[src/rtl/iserdes_frame_align_pkg.sv]
// rtl/iserdes_frame_align_pkg.sv - shared state encoding, width helper and frame pattern defaults
package iserdes_frame_align_pkg;

    // Alignment controller states
    typedef enum logic [2:0] {
        ST_WAIT   = 3'd0,
        ST_CHECK  = 3'd1,
        ST_SLIP   = 3'd2,
        ST_LOCKED = 3'd3,
        ST_FAIL   = 3'd4
    } align_state_e;

    // Deserializer output modes used by the PHY wrapper
    typedef enum logic [0:0] {
        MODE_SDR = 1'b0,
        MODE_DDR = 1'b1
    } output_mode_e;

    // Frame-clock word expected from the PHY for each output mode
    function automatic logic [7:0] frame_pattern_for(input output_mode_e mode);
        return (mode == MODE_DDR) ? 8'hCC : 8'hF0;
    endfunction

    localparam logic [7:0] FRAME_PATTERN_DEFAULT = frame_pattern_for(MODE_SDR);

    // Bits needed to hold n distinct values, never less than one
    function automatic int width_of(input int n);
        return (n <= 2) ? 1 : $clog2(n);
    endfunction

endpackage

[src/rtl/iserdes_frame_align.sv]
// rtl/iserdes_frame_align.sv - bitslip-driven frame alignment and data qualification for the ISERDES2 PHY
module iserdes_frame_align
    import iserdes_frame_align_pkg::*;
#(
    parameter int         DATA_WIDTH    = 8,
    parameter logic [7:0] FRAME_PATTERN = FRAME_PATTERN_DEFAULT,
    parameter int         SETTLE_CYCLES = 4,
    parameter int         MATCH_COUNT   = 16,
    parameter int         LOSS_COUNT    = 4,
    parameter int         MAX_SLIPS     = 16
) (
    input  logic                                clkdiv,
    input  logic                                reset_n,
    input  logic                                start,
    input  logic [DATA_WIDTH-1:0]               frame_in,
    input  logic [15:0]                         din,
    output logic                                bitslip,
    output logic                                locked,
    output logic                                fail,
    output logic [width_of(MAX_SLIPS+1)-1:0]    slip_count,
    output logic [15:0]                         dout,
    output logic                                dout_valid
);

    localparam int SW = width_of(SETTLE_CYCLES + 1);
    localparam int MW = width_of(MATCH_COUNT + 1);
    localparam int LW = width_of(LOSS_COUNT + 1);
    localparam int CW = width_of(MAX_SLIPS + 1);

    localparam logic [SW-1:0]         SETTLE_LAST = SW'(SETTLE_CYCLES - 1);
    localparam logic [MW-1:0]         MATCH_LAST  = MW'(MATCH_COUNT - 1);
    localparam logic [LW-1:0]         LOSS_LAST   = LW'(LOSS_COUNT - 1);
    localparam logic [CW-1:0]         SLIP_MAX    = CW'(MAX_SLIPS);
    localparam logic [DATA_WIDTH-1:0] PATTERN     = FRAME_PATTERN[DATA_WIDTH-1:0];

    align_state_e    state_q, state_d;
    logic [SW-1:0]   settle_q, settle_d;
    logic [MW-1:0]   match_q, match_d;
    logic [LW-1:0]   miss_q, miss_d;
    logic [CW-1:0]   slip_q, slip_d;
    logic            bitslip_q, bitslip_d;
    logic            locked_q, locked_d;
    logic            fail_q, fail_d;
    logic [15:0]     dout_q, dout_d;
    logic            dout_valid_q, dout_valid_d;
    logic            frame_match;

    assign frame_match = (frame_in == PATTERN);

    // Next-state and counter logic; start overrides every other transition
    always_comb begin
        state_d  = state_q;
        settle_d = settle_q;
        match_d  = match_q;
        miss_d   = miss_q;
        slip_d   = slip_q;

        if (start) begin
            state_d  = ST_WAIT;
            settle_d = '0;
            match_d  = '0;
            miss_d   = '0;
            slip_d   = '0;
        end else begin
            case (state_q)
                ST_WAIT: begin
                    if (settle_q >= SETTLE_LAST) begin
                        state_d  = ST_CHECK;
                        settle_d = '0;
                        match_d  = '0;
                    end else begin
                        settle_d = settle_q + 1'b1;
                    end
                end
                ST_CHECK: begin
                    if (frame_match) begin
                        match_d = match_q + 1'b1;
                        if (match_q >= MATCH_LAST) begin
                            state_d = ST_LOCKED;
                            miss_d  = '0;
                        end
                    end else if (slip_q >= SLIP_MAX) begin
                        state_d = ST_FAIL;
                    end else begin
                        state_d = ST_SLIP;
                    end
                end
                ST_SLIP: begin
                    if (slip_q != SLIP_MAX) begin
                        slip_d = slip_q + 1'b1;
                    end
                    settle_d = '0;
                    state_d  = ST_WAIT;
                end
                ST_LOCKED: begin
                    if (frame_match) begin
                        miss_d = '0;
                    end else if (miss_q >= LOSS_LAST) begin
                        // Loss may be transient: re-check after settling before slipping
                        state_d  = ST_WAIT;
                        miss_d   = '0;
                        slip_d   = '0;
                        settle_d = '0;
                    end else begin
                        miss_d = miss_q + 1'b1;
                    end
                end
                ST_FAIL: begin
                    state_d = ST_FAIL;
                end
                default: begin
                    state_d = ST_WAIT;
                end
            endcase
        end

        bitslip_d    = (state_d == ST_SLIP);
        locked_d     = (state_d == ST_LOCKED);
        fail_d       = (state_d == ST_FAIL);
        dout_d       = din;
        dout_valid_d = (state_q == ST_LOCKED);
    end

    // State, counters and registered outputs; reset restarts alignment on release
    always_ff @(posedge clkdiv or negedge reset_n) begin
        if (!reset_n) begin
            state_q      <= ST_WAIT;
            settle_q     <= '0;
            match_q      <= '0;
            miss_q       <= '0;
            slip_q       <= '0;
            bitslip_q    <= 1'b0;
            locked_q     <= 1'b0;
            fail_q       <= 1'b0;
            dout_q       <= '0;
            dout_valid_q <= 1'b0;
        end else begin
            state_q      <= state_d;
            settle_q     <= settle_d;
            match_q      <= match_d;
            miss_q       <= miss_d;
            slip_q       <= slip_d;
            bitslip_q    <= bitslip_d;
            locked_q     <= locked_d;
            fail_q       <= fail_d;
            dout_q       <= dout_d;
            dout_valid_q <= dout_valid_d;
        end
    end

    assign bitslip    = bitslip_q;
    assign locked     = locked_q;
    assign fail       = fail_q;
    assign slip_count = slip_q;
    assign dout       = dout_q;
    assign dout_valid = dout_valid_q;

endmodule
[config.mk]
export PLATFORM = asap7
export DESIGN_NAME = iserdes_frame_align
export DESIGN_NICKNAME = d
export VERILOG_FILES = /design/src/rtl/iserdes_frame_align_pkg.sv /design/src/rtl/iserdes_frame_align.sv
export SDC_FILE = /design/constraint.sdc
export NUM_CORES = 1
export LEC_CHECK = 0
export ABC_AREA = 1
export BUFFER_PORTS_ARGS = -buffer_cell BUFx2_ASAP7_75t_R
export CAP_MARGIN = 20
export CORE_MARGIN = 1.2
export CORE_UTILIZATION = 54
export CORNER = TC
export DETAILED_ROUTE_END_ITERATION = 10
export GPL_TIMING_DRIVEN = 0
export PLACE_DENSITY = 0.81
export SYNTH_ARGS = -nofsm -noshare
export SYNTH_HDL_FRONTEND = slang
export SYNTH_SLANG_ARGS = --single-unit
[constraint.sdc]
# times in ps, capacitances in fF
create_clock -name clkdiv -period 310 [get_ports clkdiv]
set_input_delay 62 -clock clkdiv [delete_from_list [all_inputs] [get_ports clkdiv]]
set_output_delay 62 -clock clkdiv [all_outputs]
set_load 1 [all_outputs]
==> results of run 1 <==
## power by group through the flow
stage	combinational (mW)	sequential, mW	clock, mW
floorplan	0.0348	0.110	0
global placement	0.0518	0.111	0
detailed placement	0.0523	0.111	0
CTS	0.0525	0.108	0.0801
global route	0.0568	0.108	0.0839
finish	0.0528	0.108	0.0787
## path summary, 6_finish.rpt
kind | endpoint | slack (ps) | startpoint
min reg2reg | settle_q[1]$_DFFE_PN0P_ | 59 | settle_q[1]$_DFFE_PN0P_
min | dout[3]$_DFF_PN0_ | 5 | din[3]
min in group asynchronous | settle_q[1]$_DFFE_PN0P_ | 30 | reset_n
max | slip_count[1]$_DFFE_PN0P_ | 33 | state_q[1]$_DFF_PN0_
max in group asynchronous | dout[8]$_DFF_PN0_ | 243 | reset_n
max reg2reg | slip_count[1]$_DFFE_PN0P_ | 33 | state_q[1]$_DFF_PN0_
## worst max-delay path, delay by kind of cell, from the launching register on
family | cells | cell delay (ps)
and+or+nand+nor | 3 | 67
buffers and inverters | 2 | 37
AOI/OAI and AO/OA | 2 | 65
DFF | 1 | 86
## sequential cells by signal (all words and copies together), names as in the netlist
signal      count
fail            1
locked          1
match_q         5
slip_count      5
settle_q        2
miss_q          2
state_q         2
bitslip         1
dout           16
dout_valid      1
## cells in the mapped netlist (3+ instances only)
cell type	number
OR3x1_ASAP7_75t_R	5
DFFASRHQNx1_ASAP7_75t_R	36
AND2x2_ASAP7_75t_R	6
AND3x1_ASAP7_75t_R	3
XOR2x2_ASAP7_75t_R	4
AOI21x1_ASAP7_75t_R	9
NOR2x2_ASAP7_75t_R	3
INVx1_ASAP7_75t_R	39
OAI21x1_ASAP7_75t_R	23
AO21x1_ASAP7_75t_R	7
INVx2_ASAP7_75t_R	5
NOR2x1_ASAP7_75t_R	19
NAND2x1_ASAP7_75t_R	21
## area by class of cell
| class | instances | area, um2 |
|---|---|---|
| sequential | 36 | 13.65 |
| tie | 36 | 1.575 |
| buffer | 2 | 0.2916 |
| multi-input combinational | 109 | 11.42 |
| inverter | 46 | 2.172 |
| timing repair buffer | 54 | 3.937 |
| clock inverter | 1 | 0.07290 |
| tap | 50 | 1.458 |
| clock buffer | 7 | 0.6415 |
| fill | 286 | 12.54 |
## stage by stage
step | cells | utilization, %
6_report | 341 | 73.74
3_5_place_dp | 329 | 71.63
5_1_grt | 341 | 73.74
4_1_cts | 337 | 73.13
3_3_place_gp | 329 | 71.63
2_1_floorplan | 229 | -
## routing by layer
| metal | vias up | GRT usage [%] | wire [um] |
|---|---|---|---|
| M7 | - | 0 | 0 |
| M6 | 0 | 0 | 0 |
| M5 | 0 | 2.849 | 21 |
| M4 | 24 | 3.196 | 52 |
| M3 | 89 | 13.41 | 221 |
| M2 | 999 | 14.00 | 171 |
| M1 | 745 | - | - |
## kinds of logic (layout without fill, tap and decap cells)
kind of cell / Yosys count / in the layout / synth area share [%]
buffers and inverters: 48 / 110 / 8.937
other: 1 / 36 / 0.1586
AOI/OAI and AO/OA: 42 / 42 / 17.40
DFF: 36 / 36 / 49.50
xor gates and xnor gates: 4 / 4 / 2.327
and+or+nand+nor: 63 / 63 / 21.68
==> results.json, run 1 <==
{
  "yosysTopAreaCell": "DFFASRHQNx1_ASAP7_75t_R",
  "synth_area_um2": 27.57,
  "p_leak_nw": 24.31,
  "post_route_cells_drive_above_1_share_pct": 30.24,
  "timing.final.crit_share_pct": 89.50,
  "ys_seq_area_share_pct": 49.50,
  "power_density_mw_per_mm2": 6791,
  "number_of_register_bits_inferred_by_synthesis": 36,
  "power.net_switching_uw": 81.12,
  "num_rows": 25,
  "cts_hold_buffers": 0,
  "clk-insertion-delay-late_ps": 52,
  "dieArea_um2": 91.11,
  "slew_headroom_pct": 51.13,
  "drt_first_pass_iters": 3,
  "worst_setup_path_end_kind": "flip-flop",
  "synth_top_area_share_pct": 49.50,
  "most_frequent_cells_in_the_layout": "60 x BUFx2_ASAP7_75t_R, 39 x INVx1_ASAP7_75t_R, 36 x DFFASRHQNx1_ASAP7_75t_R, 36 x TIEHIx1_ASAP7_75t_R, 23 x OAI21x1_ASAP7_75t_R",
  "viasPerCell": 5.446,
  "ctsHtreeMaxLevel": 2,
  "finalHoldViolCount": 0,
  "number_of_buffers_inserted_by_port_buffering": 50,
  "synthesis.yosys.warnings": 1,
  "power_report.internal_total_uw": 158.0,
  "r2r.worst_path.cells": 7,
  "diodes": 0,
  "cpMostUsedCell": "OAI21x1_ASAP7_75t_R",
  "whs_ps": 5.408,
  "design.portCount": 52,
  "detail_route.wirelength_um": 466,
  "unrepaired_setup_endpoints_after_global_routing": "false",
  "clock_tree_from_tritoncts": "done",
  "period_needed_ps": 277.4,
  "ctsLongestPathBuffers": 2,
  "synth_flop_cell": "DFFASRHQNx1_ASAP7_75t_R",
  "root_buffer": "BUFx2_ASAP7_75t_R",
  "status": "finished clean",
  "critPathRequiredTime_ps": 342,
  "power.combinational.fraction_pct": 22.1,
  "per_instance_average_area_after_synthesis_um2": 0.1421,
  "ir_worst_vdd_mv": 1.898,
  "grt_pass1_wl_um": 795,
  "crit_path_cell_trace": "INVx3, AND3x2, BUFx6f, NAND2x2, OAI21x1, NAND2x1, OAI21x1",
  "type_of_the_tightest_min_delay_check": "input port to flip-flop",
  "largest_net_degree_at_the_start_of_global_routing": 37,
  "design.core.area_um2": 47.75,
  "gp_congestion": 0.5145,
  "die_w_um": 9.545,
  "maxCapViolations": 0,
  "start_kind": "flip-flop",
  "die_height_um": 9.545,
  "gr-usage-all-layers_pct": 6.813,
  "crit_path_dat_ps": 309,
  "initial_core_util_pct": 57.74,
  "design.final.nets": 317,
  "detailed_route_wire_length_per_cell_um": 1.367,
  "synth-async-reset-ratio_pct": 100.0,
  "dp.final_hpwl_um": 383.1,
  "critPathMaxStageDelay_ps": 86,
  "number_of_library_cell_types_mapped_by_synthesis": 23,
  "fmaxAchievable_mhz": 3604,
  "grt.overflow.total": 0,
  "total_power_uw": 239.1,
  "worstMarginPinSlew_ps": 156.4,
  "max_slew_violation_count": 0,
  "clkSlewWorstSetupHoldPaths_ps": 32,
  "detailed_place.area_um2": 34.20,
  "setup-violations-final": 0,
  "finalSetupTns_ps": 0,
  "detail_route.drc_violations": 0,
  "drt-initial-drc-count": 19,
  "layout.cells.most_common": "BUFx2_ASAP7_75t_R",
  "clock_power_share_pct": 32.9,
  "crit_path_top_delay_cell": "DFFASRHQNx1_ASAP7_75t_R",
  "post-route-worst-setup-slack_ps": 32.55,
  "power.sequential.fraction_pct": 45.0,
  "number_of_global_route_vias_before_repair": 1851,
  "ys_top_cells_by_area": "DFFASRHQNx1_ASAP7_75t_R 49%, OAI21x1_ASAP7_75t_R 9.7%, NAND2x1_ASAP7_75t_R 6.7%",
  "postLayoutCellArea_um2": 35.21,
  "sw_frac_of_total_pct": 33.92,
  "post-cts-setup-buffer-count": 0,
  "cts_made_buffers": 5,
  "total_clock_sinks": 36,
  "hold_depth": 1,
  "clock_skew_ps": 4.435,
  "cts.repair.resized": 0,
  "route.antenna.remaining_nets": 0,
  "post-place-ws_ps": 38.80,
  "synth_cells": 194,
  "criticalPathCategory": "flip-flop to flip-flop",
  "via_total_after_detailed_routing": 1857,
  "cp_max_fo": 9,
  "syn_to_final_growth_pct": 27.71
}
(Power assumes the default switching activity.)
==> inputs of run 2 (changes only) <==
CORE_UTILIZATION = 56   (was 54)
CTS_BUF_LIST = BUFx8_ASAP7_75t_R   (was unset)
PLACE_DENSITY = 0.84   (was 0.81)
==> run 2 against run 1 <==
  * Fmax increased by 1.6%
  * Worst hold slack improved by 9.2 ps
  * Clock power increased by 37%
  * Worst setup slack improved by 4.3 ps
  * Routed wire length decreased by 0.64%
  * Non-clock buffer count decreased by 4
  * Via count decreased by 0.59%
==> results.json, run 2 (synthesized netlist as in run 1, its figures left out) <==
{
  "criticalPathCategory": "flip-flop to flip-flop",
  "critPathLaunch": "state_q[1]$_DFF_PN0_",
  "power.net_switching_uw": 86.05,
  "worst-path-buf-inv": 2,
  "worst_setup_path_end_kind": "flip-flop",
  "syn_to_final_growth_pct": 28.03,
  "maxCapViolations": 0,
  "crit_family": "flip-flops",
  "dp.final_hpwl_um": 384.2,
  "max_slew_violation_count": 0,
  "multi_input_area_um2": 11.42,
  "grt.overflow.total": 0,
  "period_needed_ps": 273.1,
  "r2r.worst_path.cells": 7,
  "cpMostUsedCell": "OAI21x1_ASAP7_75t_R",
  "hold_depth": 1,
  "grt_pass1_wl_um": 786,
  "setup-violations-final": 0,
  "root_buffer": "BUFx8_ASAP7_75t_R",
  "layout.cells.most_common": "BUFx2_ASAP7_75t_R",
  "regToRegSetupSlack_ps": 37,
  "largest_net_degree_at_the_start_of_global_routing": 37,
  "final-seq-area_um2": 13.65,
  "cp_max_fo": 9,
  "post_route_cells_drive_above_1_share_pct": 29.27,
  "diodes": 0,
  "timing.critical_path.depth": 7,
  "detailed_route_wire_length_per_cell_um": 1.374,
  "whs_ps": 14.56,
  "power.combinational.fraction_pct": 19.4,
  "clk-insertion-delay-late_ps": 48,
  "design.final.nets": 313,
  "cts_made_buffers": 5,
  "ctsHtreeMaxLevel": 2,
  "crit_path_dat_ps": 300,
  "finalHoldViolCount": 0,
  "number_of_global_route_vias_before_repair": 1787,
  "clkSlewWorstSetupHoldPaths_ps": 16,
  "sw_frac_of_total_pct": 32.04,
  "die_height_um": 9.416,
  "fmaxAchievable_mhz": 3661,
  "total_clock_sinks": 36,
  "r2r-start": "state_q[1]$_DFF_PN0_",
  "initial_core_util_pct": 58.64,
  "number_of_buffers_inserted_by_port_buffering": 50,
  "num_rows": 25,
  "die_w_um": 9.416,
  "clock_skew_ps": 2.660,
  "status": "finished clean",
  "p_leak_nw": 24.67,
  "clock_power_share_pct": 40.2,
  "cts.repair.resized": 0,
  "design.core.area_um2": 47.02,
  "via_total_after_detailed_routing": 1846,
  "cts_hold_buffers": 0,
  "detail_route.drc_violations": 0,
  "finalSetupTns_ps": 0,
  "r2r-end": "slip_count[3]$_DFFE_PN0P_",
  "gr-usage-all-layers_pct": 7.003,
  "critPathMaxStageDelay_ps": 82,
  "post-place-ws_ps": 36.20,
  "ctsLongestPathBuffers": 2,
  "drt_first_pass_iters": 2,
  "gp_congestion": 0.5165,
  "post-route-worst-setup-slack_ps": 36.86,
  "unrepaired_setup_endpoints_after_global_routing": "false",
  "timing.critical_path.to": "slip_count[3]$_DFFE_PN0P_",
  "post-cts-setup-buffer-count": 0,
  "crit_path_cell_trace": "INVx3, AND3x2, BUFx6f, NAND2x2, OAI21x1, NAND2x1, OAI21x1",
  "worstMarginPinSlew_ps": 153.0,
  "viasPerCell": 5.478,
  "crit_path_top_delay_cell": "DFFASRHQNx1_ASAP7_75t_R",
  "detail_route.wirelength_um": 463,
  "timing.final.crit_share_pct": 88.11,
  "drt-initial-drc-count": 44,
  "design.portCount": 52,
  "dieArea_um2": 88.66,
  "route.antenna.remaining_nets": 0,
  "most_frequent_cells_in_the_layout": "50 x BUFx2_ASAP7_75t_R, 39 x INVx1_ASAP7_75t_R, 36 x DFFASRHQNx1_ASAP7_75t_R, 36 x TIEHIx1_ASAP7_75t_R, 23 x OAI21x1_ASAP7_75t_R",
  "power_report.internal_total_uw": 182.5,
  "type_of_the_tightest_min_delay_check": "input port to flip-flop",
  "start_kind": "flip-flop",
  "power_density_mw_per_mm2": 7608,
  "largest_reg_flops": 16,
  "power.sequential.fraction_pct": 40.5,
  "ir_worst_vdd_mv": 2.601,
  "clock_tree_from_tritoncts": "done",
  "num-fill-cells": 263,
  "critPathRequiredTime_ps": 337,
  "slew_headroom_pct": 52.19
}
[run 2: changes by cell type in the layout (fill, tap and decap cells not counted), sizes merged]
cell / previous run / this run
BUF: 63 / 57
INV: 47 / 49
[run 2: per-stage QoR]
step | cells | total power, mW | instance area (um2) | utilization (%)
2_1_floorplan | 229 | 0.1450 | 29.10 | -
6_report | 337 | 0.2685 | 35.30 | 75.07
4_1_cts | 337 | 0.2702 | 35.30 | 75.07
3_5_place_dp | 329 | 0.1631 | 34.20 | 72.74
3_3_place_gp | 329 | 0.1623 | 34.20 | 72.74
5_1_grt | 337 | 0.2783 | 35.30 | 75.07
[run 2: worst min-delay path by stage]
| stage | startpoint | endpoint | slack (ps) |
|---|---|---|---|
| 5_1_grt | din[4] | dout[4]$_DFF_PN0_ | 13 |
| 3_5_place_dp | settle_q[1]$_DFFE_PN0P_ | settle_q[1]$_DFFE_PN0P_ | 61 |
| 3_3_place_gp | settle_q[1]$_DFFE_PN0P_ | settle_q[1]$_DFFE_PN0P_ | 60 |
| 4_1_cts | din[12] | dout[12]$_DFF_PN0_ | 15 |
| 6_report | din[4] | dout[4]$_DFF_PN0_ | 15 |
| 2_1_floorplan | reset_n | bitslip$_DFF_PN0_ | 41 |
[run 2: layer usage]
| layer | routed length, um | GRT usage [%] | vias to the layer above | share of wire, % |
|---|---|---|---|---|
| M1 | - | - | 737 | - |
| M6 | 0 | 0 | 0 | 0 |
| M7 | 0 | 0 | - | 0 |
| M3 | 226 | 13.77 | 100 | 49 |
| M5 | 23 | 2.746 | 0 | 5.0 |
| M2 | 165 | 14.60 | 985 | 36 |
| M4 | 48 | 3.148 | 24 | 10 |
[run 2: area by class of cell]
class	instances	area share, %
multi-input cells	109	32.34
inverters	46	6.154
clock inverters	3	0.6196
repair buffers	50	10.33
tie cells	36	4.461
clock buffers	5	2.478
well taps	50	4.131
plain buffers	2	0.8261
flip-flops and latches	36	38.66
[run 2: power groups by stage]
stage          registers [mW]  clock network (mW)  logic (mW)
6_report                0.109               0.108      0.0520
5_1_grt                 0.109               0.113      0.0558
4_1_cts                 0.109               0.109      0.0523
3_5_place_dp            0.111                   0      0.0522
3_3_place_gp            0.111                   0      0.0516
2_1_floorplan           0.110                   0      0.0348
==> inputs of run 3 (changes only) <==
CAP_MARGIN = unset   (was 20)
CORE_MARGIN = unset   (was 1.2)
CORE_UTILIZATION = 50   (was 56)
PLACE_DENSITY = 0.79   (was 0.84)
clock period = 240 ps   (was 310 ps; I/O delays follow)
==> run 3 against run 2 <==
  * The run now ends with setup timing unresolved
  * Register-to-register slack worse by 38 ps
  * Worst setup slack worse by 38 ps
  * Sequential power is 28% higher
  * Fmax grew 13%
  * Count of clock-buffer cells in the layout is the same
  * Largest cell class unchanged
  * Critical endpoint is now slip_count[2]$_DFFE_PN0P_
  * Final cell count increased by 8.9%
  * Via count up 4.2%
  * Critical path depth is the same
  * Sequential share of layout area shrank 2.6 points
==> results.json, run 3 (synthesized netlist as in run 1, its figures left out) <==
{
  "finalHoldViolCount": 0,
  "power.sequential.fraction_pct": 39.4,
  "largest_net_degree_at_the_start_of_global_routing": 37,
  "clk-insertion-delay-late_ps": 48,
  "unrepaired_setup_endpoints_after_global_routing": "true",
  "largest_reg_flops": 16,
  "ctsLongestPathBuffers": 2,
  "gp_congestion": 0.4971,
  "ir_worst_vdd_mv": 2.548,
  "syn_to_final_growth_pct": 37.17,
  "detail_route.drc_violations": 0,
  "post_route_cells_drive_above_1_share_pct": 35.46,
  "max_slew_violation_count": 0,
  "ctsHtreeMaxLevel": 2,
  "worst_setup_path_end_kind": "flip-flop",
  "post-place-ws_ps": -29.76,
  "clock_skew_ps": 2.343,
  "power_report.internal_total_uw": 241.8,
  "initial_core_util_pct": 51.12,
  "num_rows": 27,
  "grt_pass1_wl_um": 779,
  "sw_frac_of_total_pct": 32.05,
  "detailed_route_wire_length_per_cell_um": 1.368,
  "worstMarginPinSlew_ps": 165.6,
  "post-route-worst-setup-slack_ps": -0.7876,
  "slew_headroom_pct": 48.24,
  "crit_path_dat_ps": 270,
  "route.antenna.remaining_nets": 0,
  "clock_tree_from_tritoncts": "done",
  "num-fill-cells": 286,
  "r2r.worst_path.cells": 7,
  "dp.final_hpwl_um": 355.9,
  "design.final.nets": 339,
  "type_of_the_tightest_min_delay_check": "input port to flip-flop",
  "start_kind": "flip-flop",
  "number_of_global_route_vias_before_repair": 1787,
  "drt-initial-drc-count": 24,
  "power_density_mw_per_mm2": 9410,
  "clock_power_share_pct": 39.3,
  "drt_first_pass_iters": 2,
  "most_frequent_cells_in_the_layout": "62 x BUFx2_ASAP7_75t_R, 39 x INVx1_ASAP7_75t_R, 36 x DFFASRHQNx1_ASAP7_75t_R, 36 x TIEHIx1_ASAP7_75t_R, 23 x OAI21x1_ASAP7_75t_R",
  "m3_wire_len_um": 240,
  "die_height_um": 9.425,
  "design.portCount": 52,
  "wire_length_on_m2_um": 189,
  "maxCapViolations": 0,
  "detail_route.wirelength_um": 502,
  "layout.cells.most_common": "BUFx2_ASAP7_75t_R",
  "via_total_after_detailed_routing": 1923,
  "clkSlewWorstSetupHoldPaths_ps": 16,
  "violated_checks": "setup timing",
  "viasPerCell": 5.240,
  "root_buffer": "BUFx8_ASAP7_75t_R",
  "period_needed_ps": 240.8,
  "m4_wirelength_um": 51,
  "status": "complete, but fails checks",
  "setup-violations-final": 3,
  "grt.overflow.total": 0,
  "power.combinational.fraction_pct": 21.3,
  "power.net_switching_uw": 114.0,
  "design.core.area_um2": 53.93,
  "finalSetupTns_ps": -1.229,
  "criticalPathCategory": "flip-flop to flip-flop",
  "number_of_buffers_inserted_by_port_buffering": 50,
  "cts_made_buffers": 5,
  "die_w_um": 9.425,
  "total_clock_sinks": 36,
  "gr-usage-all-layers_pct": 6.983,
  "diodes": 0,
  "dieArea_um2": 88.83,
  "hold_depth": 1,
  "critPathRequiredTime_ps": 269,
  "fmaxAchievable_mhz": 4153,
  "cp_max_fo": 5,
  "p_leak_nw": 28.52,
  "timing.final.crit_share_pct": 100.3
}
-- run 3: changes by cell type in the layout (fill, tap and decap cells not counted), sizes merged --
cell  change
BUF      +26
-- run 3: per-stage QoR --
stage,hold WS (ps),cell area (um2),instances,power [mW],util (%)
2_1_floorplan,26.84,29.12,229,0.1872,-
3_3_place_gp,53.41,34.34,333,0.2094,63.67
3_5_place_dp,53.48,34.34,333,0.2103,63.67
4_1_cts,0.6987,36.70,353,0.3548,68.05
5_1_grt,0.02943,37.82,367,0.3692,70.13
6_report,1.530,37.82,367,0.3559,70.13
-- run 3: final cells by class --
type,instances,area (um2),share of cell area (%)
flip-flops and latches,36,13.65,36.08
inverters,46,2.187,5.783
plain buffers,1,0.1458,0.3855
tie cells,36,1.575,4.163
well taps,54,1.575,4.163
clock buffers,5,0.8748,2.313
repair buffers,77,6.065,16.04
clock inverters,3,0.2187,0.5783
multi-input cells,109,11.53,30.49
-- run 3: final timing paths --
path                                          from                         to  slack [ps]
min                                         din[3]          dout[3]$_DFF_PN0_           2
max                           state_q[0]$_DFF_PN0_  slip_count[2]$_DFFE_PN0P_        -0.8
max reg2reg                   state_q[0]$_DFF_PN0_  slip_count[2]$_DFFE_PN0P_        -0.8
min in group asynchronous                  reset_n    settle_q[0]$_DFFE_PN0P_          19
min reg2reg                settle_q[1]$_DFFE_PN0P_    settle_q[1]$_DFFE_PN0P_          60
max in group asynchronous                  reset_n  slip_count[2]$_DFFE_PN0P_         177
-- run 3: per-layer routing --
| layer | up-vias | part of all wire [%] | global-route usage [%] |
|---|---|---|---|
| M7 | - | 0 | 0 |
| M6 | 0 | 0 | 0 |
| M5 | 0 | 4.2 | 3.067 |
| M4 | 24 | 10 | 3.400 |
| M3 | 95 | 48 | 13.12 |
| M2 | 1015 | 38 | 14.80 |
| M1 | 789 | - | - |
-- run 3: power by group through the flow --
stage                     registers [mW]  logic, mW  clock network [mW]
after detailed placement           0.143     0.0671                   0
final                              0.140     0.0758               0.140
after floorplan                    0.142     0.0448                   0
after global routing               0.141     0.0801               0.148
after global placement             0.143     0.0664                   0
after CTS                          0.140     0.0712               0.143
-- run 3: repair_timing --
item | 4_1_cts | 5_1_grt
endpoints found under the setup margin | 10 | 10
pin swaps | 6 | 0
setup buffers | 12 | 2
gates cloned | 1 | 0
hold buffers | 0 | 12
gates resized for setup | 2 | 1
hold endpoints to repair | 0 | 12
-- run 3: worst max-delay path, stage by stage (launching register included) --
cell,delay (ps)
DFFASRHQNx1_ASAP7_75t_R,78
INVx2_ASAP7_75t_R,20
AND3x2_ASAP7_75t_R,40
NAND2x2_ASAP7_75t_R,16
OAI21x1_ASAP7_75t_R,21
BUFx6f_ASAP7_75t_R,25
NAND2x1_ASAP7_75t_R,11
OAI21x1_ASAP7_75t_R,9
